--- config.mk ---
export PLATFORM = ihp-sg13g2
export DESIGN_NAME = mmio_bus_arbiter
export DESIGN_NICKNAME = d
export VERILOG_FILES = /design/src/rtl/mmio_bus_arbiter_pkg.sv /design/src/rtl/mmio_rr_pick2.sv /design/src/rtl/mmio_bus_arbiter.sv
export SDC_FILE = /design/constraint.sdc
export NUM_CORES = 1
export LEC_CHECK = 0
export ABC_AREA = 0
export BUFFER_PORTS_ARGS = -buffer_cell sg13g2_buf_4
export CORE_MARGIN = 25
export CORE_UTILIZATION = 51
export DETAILED_ROUTE_END_ITERATION = 10
export PLACE_DENSITY = 0.9
export SETUP_SLACK_MARGIN = 0.15
export SLEW_MARGIN = 25
export SYNTH_ARGS = -nofsm -noshare
export SYNTH_HDL_FRONTEND = slang
export SYNTH_HIERARCHICAL = 1
export SYNTH_SLANG_ARGS = --single-unit
--- constraint.sdc ---
create_clock -name sys_clk -period 1.6 [get_ports sys_clk]
set_input_delay 0.16 -clock sys_clk [delete_from_list [all_inputs] [get_ports sys_clk]]
set_output_delay 0.16 -clock sys_clk [all_outputs]
set_load 0.03 [all_outputs]
--- src/rtl/mmio_bus_arbiter_pkg.sv ---
// Shared MMIO definitions: arbiter state encoding, timeout data default and
// device address map used by the bus decoders.
package mmio_bus_arbiter_pkg;

   typedef enum logic [1:0] {
      ST_IDLE = 2'd0,
      ST_BUSY = 2'd1,
      ST_RESP = 2'd2
   } mmio_state_t;

   localparam logic [31:0] MMIO_TIMEOUT_DATA = 32'hDEAD_BEEF;

   // Device address map (word-aligned registers in the top 64 KiB)
   localparam logic [31:0] MMIO_SW_ADDR   = 32'hFFFF_0000;
   localparam logic [31:0] MMIO_LED_ADDR  = 32'hFFFF_0010;
   localparam logic [31:0] MMIO_SEG7_ADDR = 32'hFFFF_0020;
   localparam logic [31:0] MMIO_BTN_ADDR  = 32'hFFFF_0030;
   localparam logic [31:0] MMIO_UART_ADDR = 32'hFFFF_0080;
   localparam logic [31:0] MMIO_ROM_BASE  = 32'h0000_0000;
   localparam logic [31:0] MMIO_ROM_LAST  = 32'h0000_3FFF;

   function automatic logic mmio_is_io(input logic [31:0] addr);
      return addr[31:16] == 16'hFFFF;
   endfunction

endpackage

--- src/rtl/mmio_rr_pick2.sv ---
// Combinational two-way round-robin picker: on a tie, the master that was
// not granted last time wins.
module mmio_rr_pick2 (
   input  logic [1:0] req,
   input  logic       last_grant,
   output logic       gnt_valid,
   output logic       gnt_id
);

   always_comb begin
      gnt_valid = |req;
      gnt_id    = (req == 2'b11) ? ~last_grant : req[1];
   end

endmodule

--- src/rtl/mmio_bus_arbiter.sv ---
// Two-master MMIO bus arbiter: round-robin grant, one access at a time,
// with a watchdog that force-completes accesses the device never answers.
module mmio_bus_arbiter
   import mmio_bus_arbiter_pkg::*;
#(
   parameter int unsigned TIMEOUT_CYCLES = 1024,
   parameter logic [31:0] TIMEOUT_DATA   = MMIO_TIMEOUT_DATA
) (
   input  logic        sys_clk,
   input  logic        rst,
   input  logic        m0_read,
   input  logic        m0_write,
   input  logic [31:0] m0_addr,
   input  logic [31:0] m0_wdata,
   output logic        m0_done,
   output logic [31:0] m0_rdata,
   input  logic        m1_read,
   input  logic        m1_write,
   input  logic [31:0] m1_addr,
   input  logic [31:0] m1_wdata,
   output logic        m1_done,
   output logic [31:0] m1_rdata,
   output logic        mmio_read,
   output logic        mmio_write,
   output logic [31:0] mmio_addr,
   output logic [31:0] mmio_write_data,
   input  logic        mmio_done,
   input  logic [31:0] mmio_read_data,
   output logic        grant_id,
   output logic        busy,
   output logic        timeout_pulse,
   output logic        timeout_err
);

   localparam int unsigned CW = $clog2(TIMEOUT_CYCLES);
   localparam logic [CW-1:0] CNT_LAST = CW'(TIMEOUT_CYCLES - 1);

   mmio_state_t   state;
   logic          last_grant;
   logic [CW-1:0] wd_cnt;
   logic [1:0]    req;
   logic          gnt_valid;
   logic          gnt_id;
   logic          gnt_write;
   logic [31:0]   done_data;

   assign req = {m1_read | m1_write, m0_read | m0_write};

   mmio_rr_pick2 u_pick (
      .req        (req),
      .last_grant (last_grant),
      .gnt_valid  (gnt_valid),
      .gnt_id     (gnt_id)
   );

   // read+write together is treated as a write
   assign gnt_write = gnt_id ? m1_write : m0_write;
   assign done_data = mmio_done ? mmio_read_data : TIMEOUT_DATA;

   always_ff @(posedge sys_clk) begin
      if (rst) begin
         state           <= ST_IDLE;
         last_grant      <= 1'b1;
         wd_cnt          <= '0;
         grant_id        <= 1'b0;
         busy            <= 1'b0;
         mmio_read       <= 1'b0;
         mmio_write      <= 1'b0;
         mmio_addr       <= '0;
         mmio_write_data <= '0;
         m0_done         <= 1'b0;
         m1_done         <= 1'b0;
         m0_rdata        <= '0;
         m1_rdata        <= '0;
         timeout_pulse   <= 1'b0;
         timeout_err     <= 1'b0;
      end else begin
         m0_done       <= 1'b0;
         m1_done       <= 1'b0;
         timeout_pulse <= 1'b0;
         case (state)
            ST_IDLE: begin
               if (gnt_valid) begin
                  grant_id        <= gnt_id;
                  last_grant      <= gnt_id;
                  wd_cnt          <= '0;
                  busy            <= 1'b1;
                  mmio_write      <= gnt_write;
                  mmio_read       <= ~gnt_write;
                  mmio_addr       <= gnt_id ? m1_addr : m0_addr;
                  mmio_write_data <= gnt_id ? m1_wdata : m0_wdata;
                  state           <= ST_BUSY;
               end
            end
            ST_BUSY: begin
               // device completion takes priority over an expiring watchdog
               if (mmio_done || wd_cnt == CNT_LAST) begin
                  mmio_read  <= 1'b0;
                  mmio_write <= 1'b0;
                  if (grant_id) begin
                     m1_done <= 1'b1;
                     if (!mmio_write) m1_rdata <= done_data;
                  end else begin
                     m0_done <= 1'b1;
                     if (!mmio_write) m0_rdata <= done_data;
                  end
                  if (!mmio_done) begin
                     timeout_pulse <= 1'b1;
                     timeout_err   <= 1'b1;
                  end
                  state <= ST_RESP;
               end else begin
                  wd_cnt <= wd_cnt + 1'b1;
               end
            end
            ST_RESP: begin
               busy  <= 1'b0;
               state <= ST_IDLE;
            end
            default: state <= ST_IDLE;
         endcase
      end
   end

endmodule

==> metrics.txt, run 1 <==
# TYPE chip_impl_metric gauge
chip_impl_metric{name="fp.dieH",unit="um"} 214
chip_impl_info{name="worst_setup_path_end_kind",value="register"} 1
chip_impl_metric{name="ctsHtreeMaxLevel",unit=""} 5
chip_impl_metric{name="die-width",unit="um"} 214
chip_impl_metric{name="remaining_drc_errors",unit=""} 0
chip_impl_metric{name="first_pass_iters",unit=""} 5
chip_impl_metric{name="rows",unit=""} 43
chip_impl_metric{name="global_route.overflow_total",unit=""} 0
chip_impl_metric{name="holdWs",unit="ns"} 0.0778
chip_impl_metric{name="floorplan.initialDensity",unit="%"} 51.9
chip_impl_metric{name="maxSlewViolCount",unit=""} 0
chip_impl_metric{name="comb_power_share",unit="%"} 15.5
chip_impl_info{name="cts_tree",value="built"} 1
chip_impl_metric{name="syn-cell-area",unit="um^2"} 13800
chip_impl_metric{name="critical_path_data_arrival_time",unit="ns"} 1.62
chip_impl_metric{name="yosys-mux-area-fraction",unit="%"} 8.94
chip_impl_metric{name="fanout_violations",unit=""} 1
chip_impl_metric{name="final.setup.tns",unit="ns"} 0
chip_impl_metric{name="worstPathRequired",unit="ns"} 1.84
chip_impl_metric{name="pd_cells",unit="nW/um^2"} 550
chip_impl_metric{name="area.sequential",unit="um^2"} 7300
chip_impl_metric{name="io-pin-count",unit=""} 303
chip_impl_metric{name="power.sequential.fraction",unit="%"} 47.5
chip_impl_metric{name="antenna-diode-count",unit=""} 0
chip_impl_metric{name="swShare",unit="%"} 20.5
chip_impl_info{name="outcome",value="complete, but fails checks"} 1
chip_impl_metric{name="mean_instance_size_in_the_synthesized_netlist",unit="um^2"} 17.6
chip_impl_metric{name="power.static_leakage",unit="nW"} 549
chip_impl_metric{name="nWellTaps",unit=""} 0
chip_impl_metric{name="drt.antenna.violating_nets",unit=""} 0
chip_impl_metric{name="post_synthesis_compound_gate_area_fraction",unit="%"} 2.79
chip_impl_metric{name="crit_fanout",unit=""} 8
chip_impl_metric{name="clock_sinks",unit=""} 149
chip_impl_metric{name="hold_violations",unit=""} 0
chip_impl_metric{name="fin_crit",unit="ns"} 1.38
chip_impl_metric{name="finalNetCount",unit=""} 1502
chip_impl_metric{name="viasPerCell",unit=""} 5.33
chip_impl_metric{name="antenna_found_initial",unit=""} 0
chip_impl_metric{name="layout-drive-gt1-share",unit="%"} 33.6
chip_impl_metric{name="vdd_drop_max",unit="mV"} 3.80
chip_impl_metric{name="area.growth.synth_to_final",unit="%"} 53.5
chip_impl_info{name="min-delay-path-class",value="in -> reg"} 1
chip_impl_info{name="clock_tree.root_cell",value="sg13g2_buf_8"} 1
chip_impl_metric{name="r2r_setup_slack",unit="ns"} 0.22
chip_impl_metric{name="post_detailed_placement_half_perimeter_wirelength",unit="um"} 30600
chip_impl_metric{name="post-route-util",unit="%"} 79.6
chip_impl_metric{name="synth-seq-area-share",unit="%"} 52.9
chip_impl_metric{name="dieArea",unit="um^2"} 46000
chip_impl_info{name="final_common_cell",value="sg13g2_buf_4"} 1
chip_impl_metric{name="initialDrtViolationCount",unit=""} 382
chip_impl_info{name="startpoint_type",value="register"} 1
chip_impl_metric{name="post_synthesis_share_of_cell_area_spent_on_xor_and_xnor_gates",unit="%"} 0.210
chip_impl_metric{name="routed_wire_length_per_instance",unit="um"} 29.1
chip_impl_info{name="layout_common_cells",value="sg13g2_buf_4 (305), sg13g2_nor2_1 (213), sg13g2_dfrbpq_1 (149), sg13g2_tiehi (149), sg13g2_nor3_1 (84)"} 1
chip_impl_metric{name="multiInputGateArea",unit="um^2"} 5710
chip_impl_metric{name="tightest_slew",unit="ns"} 0.339
chip_impl_info{name="grt_setup_unrepaired",value="no"} 1
chip_impl_info{name="violated_checks",value="max-fanout violations"} 1
chip_impl_metric{name="wirelength",unit="um"} 39100
chip_impl_metric{name="clk_transition_reported_paths",unit="ns"} 0.03
chip_impl_metric{name="power_switching",unit="mW"} 2.39
chip_impl_metric{name="timing.fmax",unit="GHz"} 0.724
chip_impl_metric{name="port-buffer-count",unit=""} 302
chip_impl_metric{name="wire_length_of_the_first_global_routing_pass",unit="um"} 56800
chip_impl_metric{name="gr-usage-all-layers",unit="%"} 11.2
chip_impl_metric{name="placed_area",unit="um^2"} 19400
chip_impl_metric{name="cell_internal_pwr",unit="mW"} 9.25
chip_impl_metric{name="grt_max_degree",unit=""} 17
chip_impl_metric{name="ys_ff_latch",unit=""} 149
chip_impl_metric{name="numCtsBuffers",unit=""} 49
chip_impl_metric{name="power.share.clock",unit="%"} 37.1
chip_impl_metric{name="slew-limit-headroom",unit="%"} 86.5
chip_impl_metric{name="post_synth_inst_count",unit=""} 786
chip_impl_info{name="worstSetupPathType",value="reg -> reg"} 1
chip_impl_metric{name="final-setup-viol-count",unit=""} 0
chip_impl_metric{name="synth_simple_gate_area_share",unit="%"} 29.4
chip_impl_metric{name="clkLatencyLatePin",unit="ns"} 0.37
chip_impl_metric{name="via_count_of_the_first_global_routing_pass",unit=""} 7520
chip_impl_info{name="synth_comb_area_leader",value="simple AND/OR/NAND/NOR gates"} 1
chip_impl_metric{name="gp_routability_congestion",unit=""} 0.615
chip_impl_metric{name="clock_skew",unit="ns"} 0.00745
chip_impl_metric{name="filler_cell_count",unit=""} 984
chip_impl_metric{name="via_count",unit=""} 7158
chip_impl_metric{name="maxCapViolCount",unit=""} 0
chip_impl_metric{name="yosysWarningCount",unit=""} 4
chip_impl_metric{name="clockBufferDepth",unit=""} 3
chip_impl_metric{name="count_of_distinct_cell_types_in_the_synthesized_netlist",unit=""} 31
chip_impl_metric{name="core_region_area",unit="um^2"} 26600
chip_impl_metric{name="tcrit_tclk_final",unit="%"} 86.3
chip_impl_metric{name="design_area",unit="um^2"} 21200
[metrics by stage]
step	instances	setup slack, ns	total power, mW
6_report	1344	0.219	11.6
5_1_grt	1344	0.151	12.0
4_1_cts	1335	0.154	11.6
3_5_place_dp	1265	0.0694	7.31
3_3_place_gp	1265	0.175	7.27
2_1_floorplan	934	0.411	6.47
[path summary, 6_finish.rpt]
check	cells past startpoint	startpoint	to
hold reg to reg	2	m1_rdata[29]$_SDFFE_PP0P_	m1_rdata[29]$_SDFFE_PP0P_
hold / removal	4	m1_addr[0]	mmio_addr[0]$_SDFFE_PP0P_
setup reg to reg	7	wd_cnt[0]$_SDFFE_PP0P_	m1_rdata[22]$_SDFFE_PP0P_
setup / recovery	7	wd_cnt[0]$_SDFFE_PP0P_	m1_rdata[22]$_SDFFE_PP0P_
[repair_timing]
action	4_1_cts	5_1_grt
pin swaps	2	4
endpoints found under the setup margin	34	63
hold buffers	8	0
setup buffers	2	9
endpoints found under the hold margin	16	0
gates resized for setup	0	11
cloned	0	0
[area by class of cell]
cell class                 count  area share [%]
inverter                       8           0.206
sequential                   149            34.5
tie                          149            5.11
clock inverter                11           0.283
multi-input combinational    563            27.0
timing repair buffer         415            25.9
clock buffer                  49            7.10
[worst max-delay path, stage by stage, from the launching register on]
cell             delay (ns)
sg13g2_dfrbpq_1        0.23
sg13g2_and4_2          0.24
sg13g2_and4_2          0.25
sg13g2_o21ai_1         0.10
sg13g2_buf_2           0.10
sg13g2_buf_1           0.15
sg13g2_nand2_1         0.10
sg13g2_a21oi_1         0.09
[synthesized netlist by cell type]
library cell	instances	area share, %
sg13g2_a21oi_1	29	1.9
sg13g2_a21oi_2	3	0.32
sg13g2_a221oi_1	1	0.11
sg13g2_and2_1	1	0.066
sg13g2_and3_1	1	0.092
sg13g2_and4_1	2	0.21
sg13g2_buf_1	34	1.8
sg13g2_buf_2	14	0.92
sg13g2_buf_4	4	0.42
sg13g2_buf_8	13	2.2
sg13g2_dfrbpq_1	149	53
sg13g2_inv_1	8	0.32
sg13g2_mux2_1	68	8.9
sg13g2_nand2_1	23	1.2
sg13g2_nand2_2	1	0.079
sg13g2_nand2b_1	26	1.7
sg13g2_nand3_1	23	1.5
sg13g2_nand3b_1	2	0.18
sg13g2_nand4_1	2	0.16
sg13g2_nor2_1	213	11
sg13g2_nor2_2	21	1.7
sg13g2_nor2b_1	4	0.26
sg13g2_nor2b_2	1	0.092
sg13g2_nor3_1	84	5.5
sg13g2_nor3_2	42	5.0
sg13g2_nor4_1	1	0.079
sg13g2_o21ai_1	7	0.46
sg13g2_or2_1	5	0.33
sg13g2_or3_1	1	0.092
sg13g2_tiehi	1	0.053
sg13g2_xnor2_1	2	0.21
[cells by family after synthesis]
family,count (synthesis)
XOR/XNOR,2
other,1
flip-flops,149
buffers and inverters,73
AND/OR/NAND/NOR,453
multiplexers,68
AO/OA/AOI/OAI,40
[flip-flops by register name (all words and copies together), names as in the netlist, 2 cells and up]
register,cells
mmio_write_data,32
m1_rdata,32
wd_cnt,10
mmio_addr,32
m0_rdata,32
state,2
[power by group through the flow]
stage                     logic (mW)  clock network, mW  registers (mW)
after floorplan                0.690                  0            5.78
after global placement          1.71                  0            5.55
after detailed placement        1.75                  0            5.56
after CTS                       1.78               4.32            5.53
after global routing            1.92               4.51            5.55
final                           1.80               4.31            5.53
[per-layer routing]
| metal | vias to the layer above | track usage, % | wire length [um] |
|---|---|---|---|
| Metal3 | 203 | 19.0 | 19000 |
| Metal5 | - | 0 | 30 |
| Metal1 | 3690 | - | - |
| Metal2 | 3261 | 26.5 | 19100 |
| Metal4 | 4 | 0.0771 | 1020 |
(Power assumes the default switching activity.)
==> inputs of run 2 (changes only) <==
--- a/config.mk
+++ b/config.mk
@@ -9,8 +9,10 @@
 export BUFFER_PORTS_ARGS = -buffer_cell sg13g2_buf_4
 export CORE_MARGIN = 25
 export CORE_UTILIZATION = 51
+export CTS_CLUSTER_SIZE = 8
 export DETAILED_ROUTE_END_ITERATION = 10
-export PLACE_DENSITY = 0.9
+export GPL_TIMING_DRIVEN = 0
+export PLACE_DENSITY = 0.82
 export SETUP_SLACK_MARGIN = 0.15
 export SLEW_MARGIN = 25
 export SYNTH_ARGS = -nofsm -noshare
==> run 2 against run 1 <==
The flow still finishes with violations (max-fanout violations). Global-route usage is 0.27 points higher. Critical path depth is 3 higher. First-iteration DRC count is 1.8% lower. Total power is 0.15% lower. Sequential cell count stayed put. Combinational power hardly changed. Core utilization is 1.1 points higher. Fmax is 0.27% lower. Wire length is 1.9% higher. Sequential power hardly changed. Worst setup slack worse by 0.0038 ns. Cell count is 1.3% higher.
==> metrics.txt, run 2 (same netlist as run 1, synthesis figures left out) <==
# TYPE chip_impl_metric gauge
chip_impl_metric{name="port-buffer-count",unit=""} 301
chip_impl_metric{name="post_detailed_placement_half_perimeter_wirelength",unit="um"} 32300
chip_impl_metric{name="filler_cell_count",unit=""} 1031
chip_impl_info{name="final_common_cell",value="sg13g2_buf_4"} 1
chip_impl_metric{name="cell_internal_pwr",unit="mW"} 9.26
chip_impl_metric{name="numCtsBuffers",unit=""} 49
chip_impl_metric{name="io-pin-count",unit=""} 303
chip_impl_metric{name="antenna_found_initial",unit=""} 0
chip_impl_metric{name="viasPerCell",unit=""} 5.18
chip_impl_metric{name="metal3_wirelength",unit="um"} 19100
chip_impl_info{name="cts_tree",value="built"} 1
chip_impl_metric{name="via_count",unit=""} 7059
chip_impl_metric{name="finalNetCount",unit=""} 1520
chip_impl_info{name="startpoint_type",value="register"} 1
chip_impl_metric{name="fin_crit",unit="ns"} 1.38
chip_impl_metric{name="initialDrtViolationCount",unit=""} 375
chip_impl_info{name="worstReg2RegEnd",value="m1_rdata[15]$_SDFFE_PP0P_"} 1
chip_impl_metric{name="clk_transition_reported_paths",unit="ns"} 0.03
chip_impl_metric{name="power.static_leakage",unit="nW"} 524
chip_impl_metric{name="fanout_violations",unit=""} 1
chip_impl_metric{name="slew-limit-headroom",unit="%"} 89.1
chip_impl_info{name="grt_setup_unrepaired",value="yes"} 1
chip_impl_metric{name="via_count_of_the_first_global_routing_pass",unit=""} 7740
chip_impl_metric{name="multiInputGateArea",unit="um^2"} 5730
chip_impl_metric{name="final-setup-viol-count",unit=""} 0
chip_impl_metric{name="remaining_drc_errors",unit=""} 0
chip_impl_metric{name="gp_routability_congestion",unit=""} 0.598
chip_impl_metric{name="power.sequential.fraction",unit="%"} 47.5
chip_impl_metric{name="timing.fmax",unit="GHz"} 0.722
chip_impl_info{name="layout_common_cells",value="sg13g2_buf_4 (315), sg13g2_nor2_1 (209), sg13g2_tiehi (149)"} 1
chip_impl_metric{name="ctsHtreeMaxLevel",unit=""} 5
chip_impl_metric{name="comb_power_share",unit="%"} 15.7
chip_impl_metric{name="layout-drive-gt1-share",unit="%"} 35.0
chip_impl_info{name="worstSetupPathType",value="reg -> reg"} 1
chip_impl_metric{name="pd_cells",unit="nW/um^2"} 541
chip_impl_info{name="rr_startpoint",value="wd_cnt[2]$_SDFFE_PP0P_"} 1
chip_impl_metric{name="tcrit_tclk_final",unit="%"} 86.6
chip_impl_info{name="outcome",value="complete, but fails checks"} 1
chip_impl_info{name="violated_checks",value="max-fanout violations"} 1
chip_impl_metric{name="r2r.worst_path.cells",unit=""} 10
chip_impl_metric{name="r2r_setup_slack",unit="ns"} 0.22
chip_impl_metric{name="critical_path_data_arrival_time",unit="ns"} 1.63
chip_impl_info{name="min-delay-path-class",value="in -> reg"} 1
chip_impl_metric{name="first_pass_iters",unit=""} 4
chip_impl_info{name="min_to",value="mmio_write_data[28]$_SDFFE_PP0P_"} 1
chip_impl_metric{name="wire_length_of_the_first_global_routing_pass",unit="um"} 58300
chip_impl_metric{name="nWellTaps",unit=""} 0
chip_impl_metric{name="rows",unit=""} 43
chip_impl_metric{name="final.setup.tns",unit="ns"} 0
chip_impl_info{name="worst_setup_path_end_kind",value="register"} 1
chip_impl_metric{name="tightest_slew",unit="ns"} 0.274
chip_impl_metric{name="global_route.overflow_total",unit=""} 0
chip_impl_metric{name="wirelength",unit="um"} 39800
chip_impl_metric{name="design_area",unit="um^2"} 21500
chip_impl_metric{name="area.sequential",unit="um^2"} 7300
chip_impl_metric{name="die-width",unit="um"} 214
chip_impl_metric{name="drt.antenna.violating_nets",unit=""} 0
chip_impl_metric{name="metal4_wirelength_from_detailed_routing",unit="um"} 928
chip_impl_metric{name="placed_area",unit="um^2"} 19600
chip_impl_metric{name="clkLatencyLatePin",unit="ns"} 0.37
chip_impl_metric{name="area.growth.synth_to_final",unit="%"} 55.7
chip_impl_metric{name="floorplan.initialDensity",unit="%"} 51.9
chip_impl_metric{name="clock_sinks",unit=""} 149
chip_impl_metric{name="maxCapViolCount",unit=""} 0
chip_impl_metric{name="worstPathRequired",unit="ns"} 1.84
chip_impl_metric{name="fp.dieH",unit="um"} 214
chip_impl_metric{name="route.layer.metal2.wl",unit="um"} 19800
chip_impl_metric{name="dieArea",unit="um^2"} 46000
chip_impl_metric{name="hold_violations",unit=""} 0
chip_impl_info{name="clock_tree.root_cell",value="sg13g2_buf_8"} 1
chip_impl_metric{name="crit_fanout",unit=""} 8
chip_impl_metric{name="grt_max_degree",unit=""} 17
chip_impl_metric{name="holdWs",unit="ns"} 0.0752
chip_impl_metric{name="power.share.clock",unit="%"} 36.8
chip_impl_info{name="hold_start",value="m0_wdata[28]"} 1
chip_impl_metric{name="maxSlewViolCount",unit=""} 0
chip_impl_metric{name="core_region_area",unit="um^2"} 26600
chip_impl_metric{name="routed_wire_length_per_instance",unit="um"} 29.3
chip_impl_metric{name="clock_skew",unit="ns"} 0.00770
chip_impl_metric{name="hold-path-cell-count",unit=""} 4
chip_impl_metric{name="power_switching",unit="mW"} 2.36
chip_impl_metric{name="vdd_drop_max",unit="mV"} 11.0
chip_impl_metric{name="post-route-util",unit="%"} 80.7
chip_impl_metric{name="swShare",unit="%"} 20.3
chip_impl_metric{name="antenna-diode-count",unit=""} 0
chip_impl_metric{name="gr-usage-all-layers",unit="%"} 11.5
chip_impl_metric{name="clockBufferDepth",unit=""} 3
-- run 2: changes by cell type in the layout (fill, tap and decap cells not counted), moves of 2 or more --
cell             delta
sg13g2_nor2_1       -4
sg13g2_buf_8        +4
sg13g2_nor2_2       +4
sg13g2_and4_2       -2
sg13g2_buf_2        +5
sg13g2_and4_1       +2
sg13g2_buf_4       +10
sg13g2_dfrbpq_2     +3
sg13g2_dfrbpq_1     -3
-- run 2: final cells by class --
type,instances,share of cell area (%)
clock buffers,49,7.00
plain buffers,65,3.45
inverters,8,0.203
flip-flops and latches,149,34.0
tie cells,149,5.04
multi-input cells,563,26.7
repair buffers,368,23.4
clock inverters,11,0.279
-- run 2: power groups by stage --
stage | registers, mW | clock network [mW] | logic (mW)
3_5_place_dp | 5.56 | 0 | 1.77
2_1_floorplan | 5.78 | 0 | 0.690
6_report | 5.52 | 4.28 | 1.83
4_1_cts | 5.52 | 4.30 | 1.81
5_1_grt | 5.54 | 4.48 | 1.96
3_3_place_gp | 5.55 | 0 | 1.69
-- run 2: layer usage --
layer   up-vias  GRT usage [%]  share of wire (%)
Metal1     3729              -                  -
Metal2     3213           26.9                 50
Metal3      117           19.6                 48
Metal4        0          0.154                2.3
Metal5        -              0                  0
-- run 2: what timing repair did --
item                                    4_1_cts  5_1_grt
hold endpoints to repair                     16        0
gates resized for setup                      16       22
setup buffers                                 2        2
endpoints found under the setup margin       80       82
pin swaps                                     2        0
hold buffers                                  8        0
-- run 2: stage by stage --
| step | instances | setup slack (ns) | power, mW |
|---|---|---|---|
| 2_1_floorplan | 934 | 0.411 | 6.47 |
| 3_3_place_gp | 1235 | 0.124 | 7.24 |
| 3_5_place_dp | 1290 | -0.145 | 7.33 |
| 4_1_cts | 1360 | 0.161 | 11.6 |
| 5_1_grt | 1362 | 0.123 | 12.0 |
| 6_report | 1362 | 0.215 | 11.6 |
-- run 2: how the worst max path moves through the flow --
stage / from / to / cells after the start
after floorplan: wd_cnt[0]$_SDFFE_PP0P_ / m1_rdata[27]$_SDFFE_PP0P_ / 9
after global placement: m0_read / mmio_addr[25]$_SDFFE_PP0P_ / 9
after detailed placement: m0_read / mmio_addr[25]$_SDFFE_PP0P_ / 11
after CTS: last_grant$_SDFFE_PP1P_ / mmio_addr[4]$_SDFFE_PP0P_ / 9
after global routing: wd_cnt[2]$_SDFFE_PP0P_ / m1_rdata[15]$_SDFFE_PP0P_ / 10
final: wd_cnt[2]$_SDFFE_PP0P_ / m1_rdata[15]$_SDFFE_PP0P_ / 10
-- run 2: critical path: stages (launching register included) --
cell,delay [ns]
sg13g2_dfrbpq_1,0.20
sg13g2_and4_1,0.19
sg13g2_buf_8,0.09
sg13g2_and4_1,0.16
sg13g2_buf_8,0.09
sg13g2_o21ai_1,0.06
sg13g2_buf_4,0.12
sg13g2_buf_8,0.08
sg13g2_buf_2,0.12
sg13g2_nor2_1,0.10
sg13g2_nor3_2,0.04
==> inputs of run 3 (changes only) <==
--- a/config.mk
+++ b/config.mk
@@ -5,14 +5,15 @@
 export SDC_FILE = /design/constraint.sdc
 export NUM_CORES = 1
 export LEC_CHECK = 0
-export ABC_AREA = 0
+export ABC_AREA = 1
 export BUFFER_PORTS_ARGS = -buffer_cell sg13g2_buf_4
 export CORE_MARGIN = 25
-export CORE_UTILIZATION = 51
+export CORE_UTILIZATION = 52
+export CTS_BUF_LIST = sg13g2_buf_4
 export CTS_CLUSTER_SIZE = 8
 export DETAILED_ROUTE_END_ITERATION = 10
 export GPL_TIMING_DRIVEN = 0
-export PLACE_DENSITY = 0.82
+export PLACE_DENSITY = 0.84
 export SETUP_SLACK_MARGIN = 0.15
 export SLEW_MARGIN = 25
 export SYNTH_ARGS = -nofsm -noshare
==> run 3 against run 2 <==
The flow finishes with violations (max-fanout violations, negative setup slack). Synthesized area decreased by 2.3%. Synthesized cell count increased by 9.5%. Combinational power increased by 27%. Wire length increased by 46%. Highest routed layer is now Metal5. Total power decreased by 12%.
==> metrics.txt, run 3 <==
# TYPE chip_impl_metric gauge
chip_impl_info{name="outcome",value="complete, but fails checks"} 1
chip_impl_info{name="violated_checks",value="max-fanout violations, negative setup slack"} 1
chip_impl_metric{name="power.static_leakage",unit="nW"} 429
chip_impl_metric{name="syn-cell-area",unit="um^2"} 13500
chip_impl_metric{name="critical_path_data_arrival_time",unit="ns"} 1.96
chip_impl_metric{name="floorplan.initialDensity",unit="%"} 53.0
chip_impl_metric{name="wire_length_of_the_first_global_routing_pass",unit="um"} 74000
chip_impl_metric{name="rows",unit=""} 42
chip_impl_metric{name="final-setup-viol-count",unit=""} 44
chip_impl_metric{name="vdd_drop_max",unit="mV"} 6.28
chip_impl_metric{name="worst_path_largest_cell_delay",unit="ns"} 0.21
chip_impl_metric{name="holdWs",unit="ns"} 0.0172
chip_impl_metric{name="port-buffer-count",unit=""} 301
chip_impl_metric{name="multiInputGateArea",unit="um^2"} 5770
chip_impl_metric{name="numCtsBuffers",unit=""} 49
chip_impl_metric{name="fin_crit",unit="ns"} 1.67
chip_impl_info{name="min-delay-path-class",value="in -> reg"} 1
chip_impl_metric{name="finalNetCount",unit=""} 1722
chip_impl_metric{name="grtUsagemetal2",unit="%"} 38.1
chip_impl_metric{name="drt.antenna.violating_nets",unit=""} 0
chip_impl_metric{name="maxCapViolCount",unit=""} 0
chip_impl_metric{name="grt_max_degree",unit=""} 17
chip_impl_metric{name="area.growth.synth_to_final",unit="%"} 73.2
chip_impl_metric{name="remaining_drc_errors",unit=""} 0
chip_impl_metric{name="final.setup.tns",unit="ns"} -1.34
chip_impl_metric{name="routed_wire_length_per_instance",unit="um"} 37.1
chip_impl_info{name="crit_path_top_delay_cell",value="sg13g2_nor3_2"} 1
chip_impl_metric{name="synth-seq-area-share",unit="%"} 54.2
chip_impl_info{name="layout_common_cells",value="sg13g2_buf_4 (357), sg13g2_tiehi (149), sg13g2_dfrbpq_1 (146)"} 1
chip_impl_metric{name="global_route.overflow_total",unit=""} 0
chip_impl_metric{name="grt_util_metal3",unit="%"} 22.2
chip_impl_metric{name="via_count_of_the_first_global_routing_pass",unit=""} 9001
chip_impl_metric{name="wirelength",unit="um"} 58100
chip_impl_metric{name="postLayoutSetupSlackWorst",unit="ns"} -0.0704
chip_impl_info{name="yosys.cell_count.top_type",value="sg13g2_a21oi_1"} 1
chip_impl_metric{name="gp_routability_congestion",unit=""} 0.617
chip_impl_metric{name="groute.layer.metal4.usage",unit="%"} 1.94
chip_impl_metric{name="post_detailed_placement_half_perimeter_wirelength",unit="um"} 33100
chip_impl_metric{name="clk_transition_reported_paths",unit="ns"} 0.04
chip_impl_info{name="yosys-top-cells-area",value="sg13g2_dfrbpq_1 (54%), sg13g2_a21oi_1 (10%), sg13g2_nor2b_1 (7.9%), sg13g2_nand2_1 (6.8%), sg13g2_o21ai_1 (5.0%)"} 1
chip_impl_metric{name="fp.dieH",unit="um"} 211
chip_impl_metric{name="viasPerCell",unit=""} 6.27
chip_impl_metric{name="via_count",unit=""} 9804
chip_impl_metric{name="crit_fanout",unit=""} 8
chip_impl_metric{name="post-route-util",unit="%"} 91.7
chip_impl_metric{name="hold_violations",unit=""} 0
chip_impl_info{name="final_common_cell",value="sg13g2_buf_4"} 1
chip_impl_metric{name="antenna-diode-count",unit=""} 0
chip_impl_metric{name="fanout_violations",unit=""} 1
chip_impl_info{name="clock_tree.root_cell",value="sg13g2_buf_4"} 1
chip_impl_metric{name="cp.buffers_inverters",unit=""} 3
chip_impl_info{name="cp_common_cell",value="sg13g2_nand2_2"} 1
chip_impl_info{name="ys_dominant_reg_cell",value="sg13g2_dfrbpq_1"} 1
chip_impl_info{name="grt_setup_unrepaired",value="yes"} 1
chip_impl_metric{name="clock_sinks",unit=""} 149
chip_impl_metric{name="io-pin-count",unit=""} 303
chip_impl_metric{name="design_area",unit="um^2"} 23300
chip_impl_info{name="crit_family",value="simple AND/OR/NAND/NOR gates"} 1
chip_impl_info{name="worst_setup_path_end_kind",value="register"} 1
chip_impl_metric{name="pd_cells",unit="nW/um^2"} 437
chip_impl_metric{name="ys_ff_latch",unit=""} 149
chip_impl_metric{name="layout-drive-gt1-share",unit="%"} 34.0
chip_impl_metric{name="timing.fmax",unit="GHz"} 0.599
chip_impl_metric{name="clockBufferDepth",unit=""} 3
chip_impl_metric{name="post_synth_inst_count",unit=""} 861
chip_impl_metric{name="die-width",unit="um"} 211
chip_impl_metric{name="tcrit_tclk_final",unit="%"} 104
chip_impl_info{name="yosysTopAreaCell",value="sg13g2_dfrbpq_1"} 1
chip_impl_metric{name="clkLatencyLatePin",unit="ns"} 0.42
chip_impl_info{name="startpoint_type",value="register"} 1
chip_impl_metric{name="yosysWarningCount",unit=""} 4
chip_impl_metric{name="initialDrtViolationCount",unit=""} 1114
chip_impl_metric{name="clock_skew",unit="ns"} 0.0256
chip_impl_metric{name="area.sequential",unit="um^2"} 7300
chip_impl_metric{name="maxSlewViolCount",unit=""} 0
chip_impl_metric{name="ctsHtreeMaxLevel",unit=""} 5
chip_impl_metric{name="tightest_slew",unit="ns"} 0.266
chip_impl_metric{name="nWellTaps",unit=""} 0
chip_impl_metric{name="gr-usage-all-layers",unit="%"} 15.1
chip_impl_metric{name="netlist.area_leader.share",unit="%"} 54.2
chip_impl_metric{name="core_region_area",unit="um^2"} 25500
chip_impl_info{name="synthTopCellsByCount",value="sg13g2_a21oi_1 (155), sg13g2_dfrbpq_1 (149), sg13g2_nand2_1 (126)"} 1
chip_impl_metric{name="mean_instance_size_in_the_synthesized_netlist",unit="um^2"} 15.7
chip_impl_metric{name="filler_cell_count",unit=""} 583
chip_impl_metric{name="dieArea",unit="um^2"} 44500
chip_impl_info{name="worstSetupPathType",value="reg -> reg"} 1
chip_impl_metric{name="worstPathRequired",unit="ns"} 1.89
chip_impl_metric{name="slew-limit-headroom",unit="%"} 89.4
chip_impl_metric{name="placed_area",unit="um^2"} 19400
chip_impl_metric{name="first_pass_iters",unit=""} 5
chip_impl_metric{name="antenna_found_initial",unit=""} 0
chip_impl_info{name="top_usage_layer",value="Metal2"} 1
chip_impl_info{name="cts_tree",value="built"} 1
chip_impl_metric{name="count_of_distinct_cell_types_in_the_synthesized_netlist",unit=""} 26
chip_impl_info{name="path_cells",value="nand2_2 > nor2b_2 > nand3_1 > nor3_2 > nand3_1 > nand2_2 > buf_1 > nand2_2 > nor3_2 > buf_8 > buf_16 > nand2_1 > nor2b_1"} 1
[run 3: cell types whose count changed after synthesis, sizes merged, moves of 109 or more]
cell	before	now
nor2	234	55
nor3	126	4
nor2b	5	119
a21oi	32	156
nand2	24	133
[run 3: logic make-up (layout without fill, tap and decap cells)]
| family | Yosys count | in the layout | synth area share [%] |
|---|---|---|---|
| and+or+nand+nor | 393 | 393 | 24.3 |
| AOI/OAI and AO/OA | 233 | 233 | 15.8 |
| DFF | 149 | 149 | 54.2 |
| buffers and inverters | 85 | 640 | 5.67 |
| other | 1 | 149 | 0.0539 |
[run 3: through the flow]
step / cells / worst slack, ns / total power, mW
floorplan: 1009 / 0.157 / 6.44
global placement: 1310 / -0.0788 / 7.24
detailed placement: 1372 / -0.404 / 7.34
CTS: 1537 / 0.0121 / 9.72
global route: 1564 / -0.149 / 10.5
finish: 1564 / -0.0704 / 10.2
[run 3: worst min-delay path, cell delays in order]
cell and delay (ns):
sg13g2_buf_4 0.06, sg13g2_nor2b_1 0.07, sg13g2_a21oi_1 0.05, sg13g2_a21oi_1 0.06
[run 3: power by group]
group	switching, mW	internal (mW)	total (mW)
Combinational	1.27	1.07	2.33
Clock	1.16	1.14	2.30
Sequential	0.156	5.42	5.58
[run 3: final cells by class]
class / instances / share of cell area (%)
Timing Repair Buffer: 495 / 32.0
Sequential cell: 149 / 31.3
Multi-Input combinational cell: 626 / 24.7
Tie cell: 149 / 4.63
Buffer: 67 / 3.64
Clock buffer: 49 / 3.05
Inverter: 18 / 0.474
Clock inverter: 11 / 0.256
[run 3: worst paths after layout]
check / startpoint / to / slack (ns) / depth (start not counted)
worst max-delay path: wd_cnt[1]$_SDFFE_PP0P_ / m0_rdata[12]$_SDFFE_PP0P_ / -0.07 / 13
worst max register to register: wd_cnt[1]$_SDFFE_PP0P_ / m0_rdata[12]$_SDFFE_PP0P_ / -0.07 / 13
worst min-delay path: m0_wdata[25] / mmio_write_data[25]$_SDFFE_PP0P_ / 0.02 / 4
worst min register to register: wd_cnt[5]$_SDFFE_PP0P_ / wd_cnt[5]$_SDFFE_PP0P_ / 0.29 / 2
[run 3: layer usage]
metal	share of wire (%)	wire [um]
Metal2	47	27600
Metal5	0.20	116
Metal3	40	23500
Metal4	12	6930
[run 3: timing repair]
item | 4_1_cts | 5_1_grt
setup buffers | 28 | 12
endpoints found under the setup margin | 113 | 131
hold endpoints to repair | 74 | 15
hold buffers | 77 | 15
resized for setup | 105 | 112
pin swaps | 11 | 16
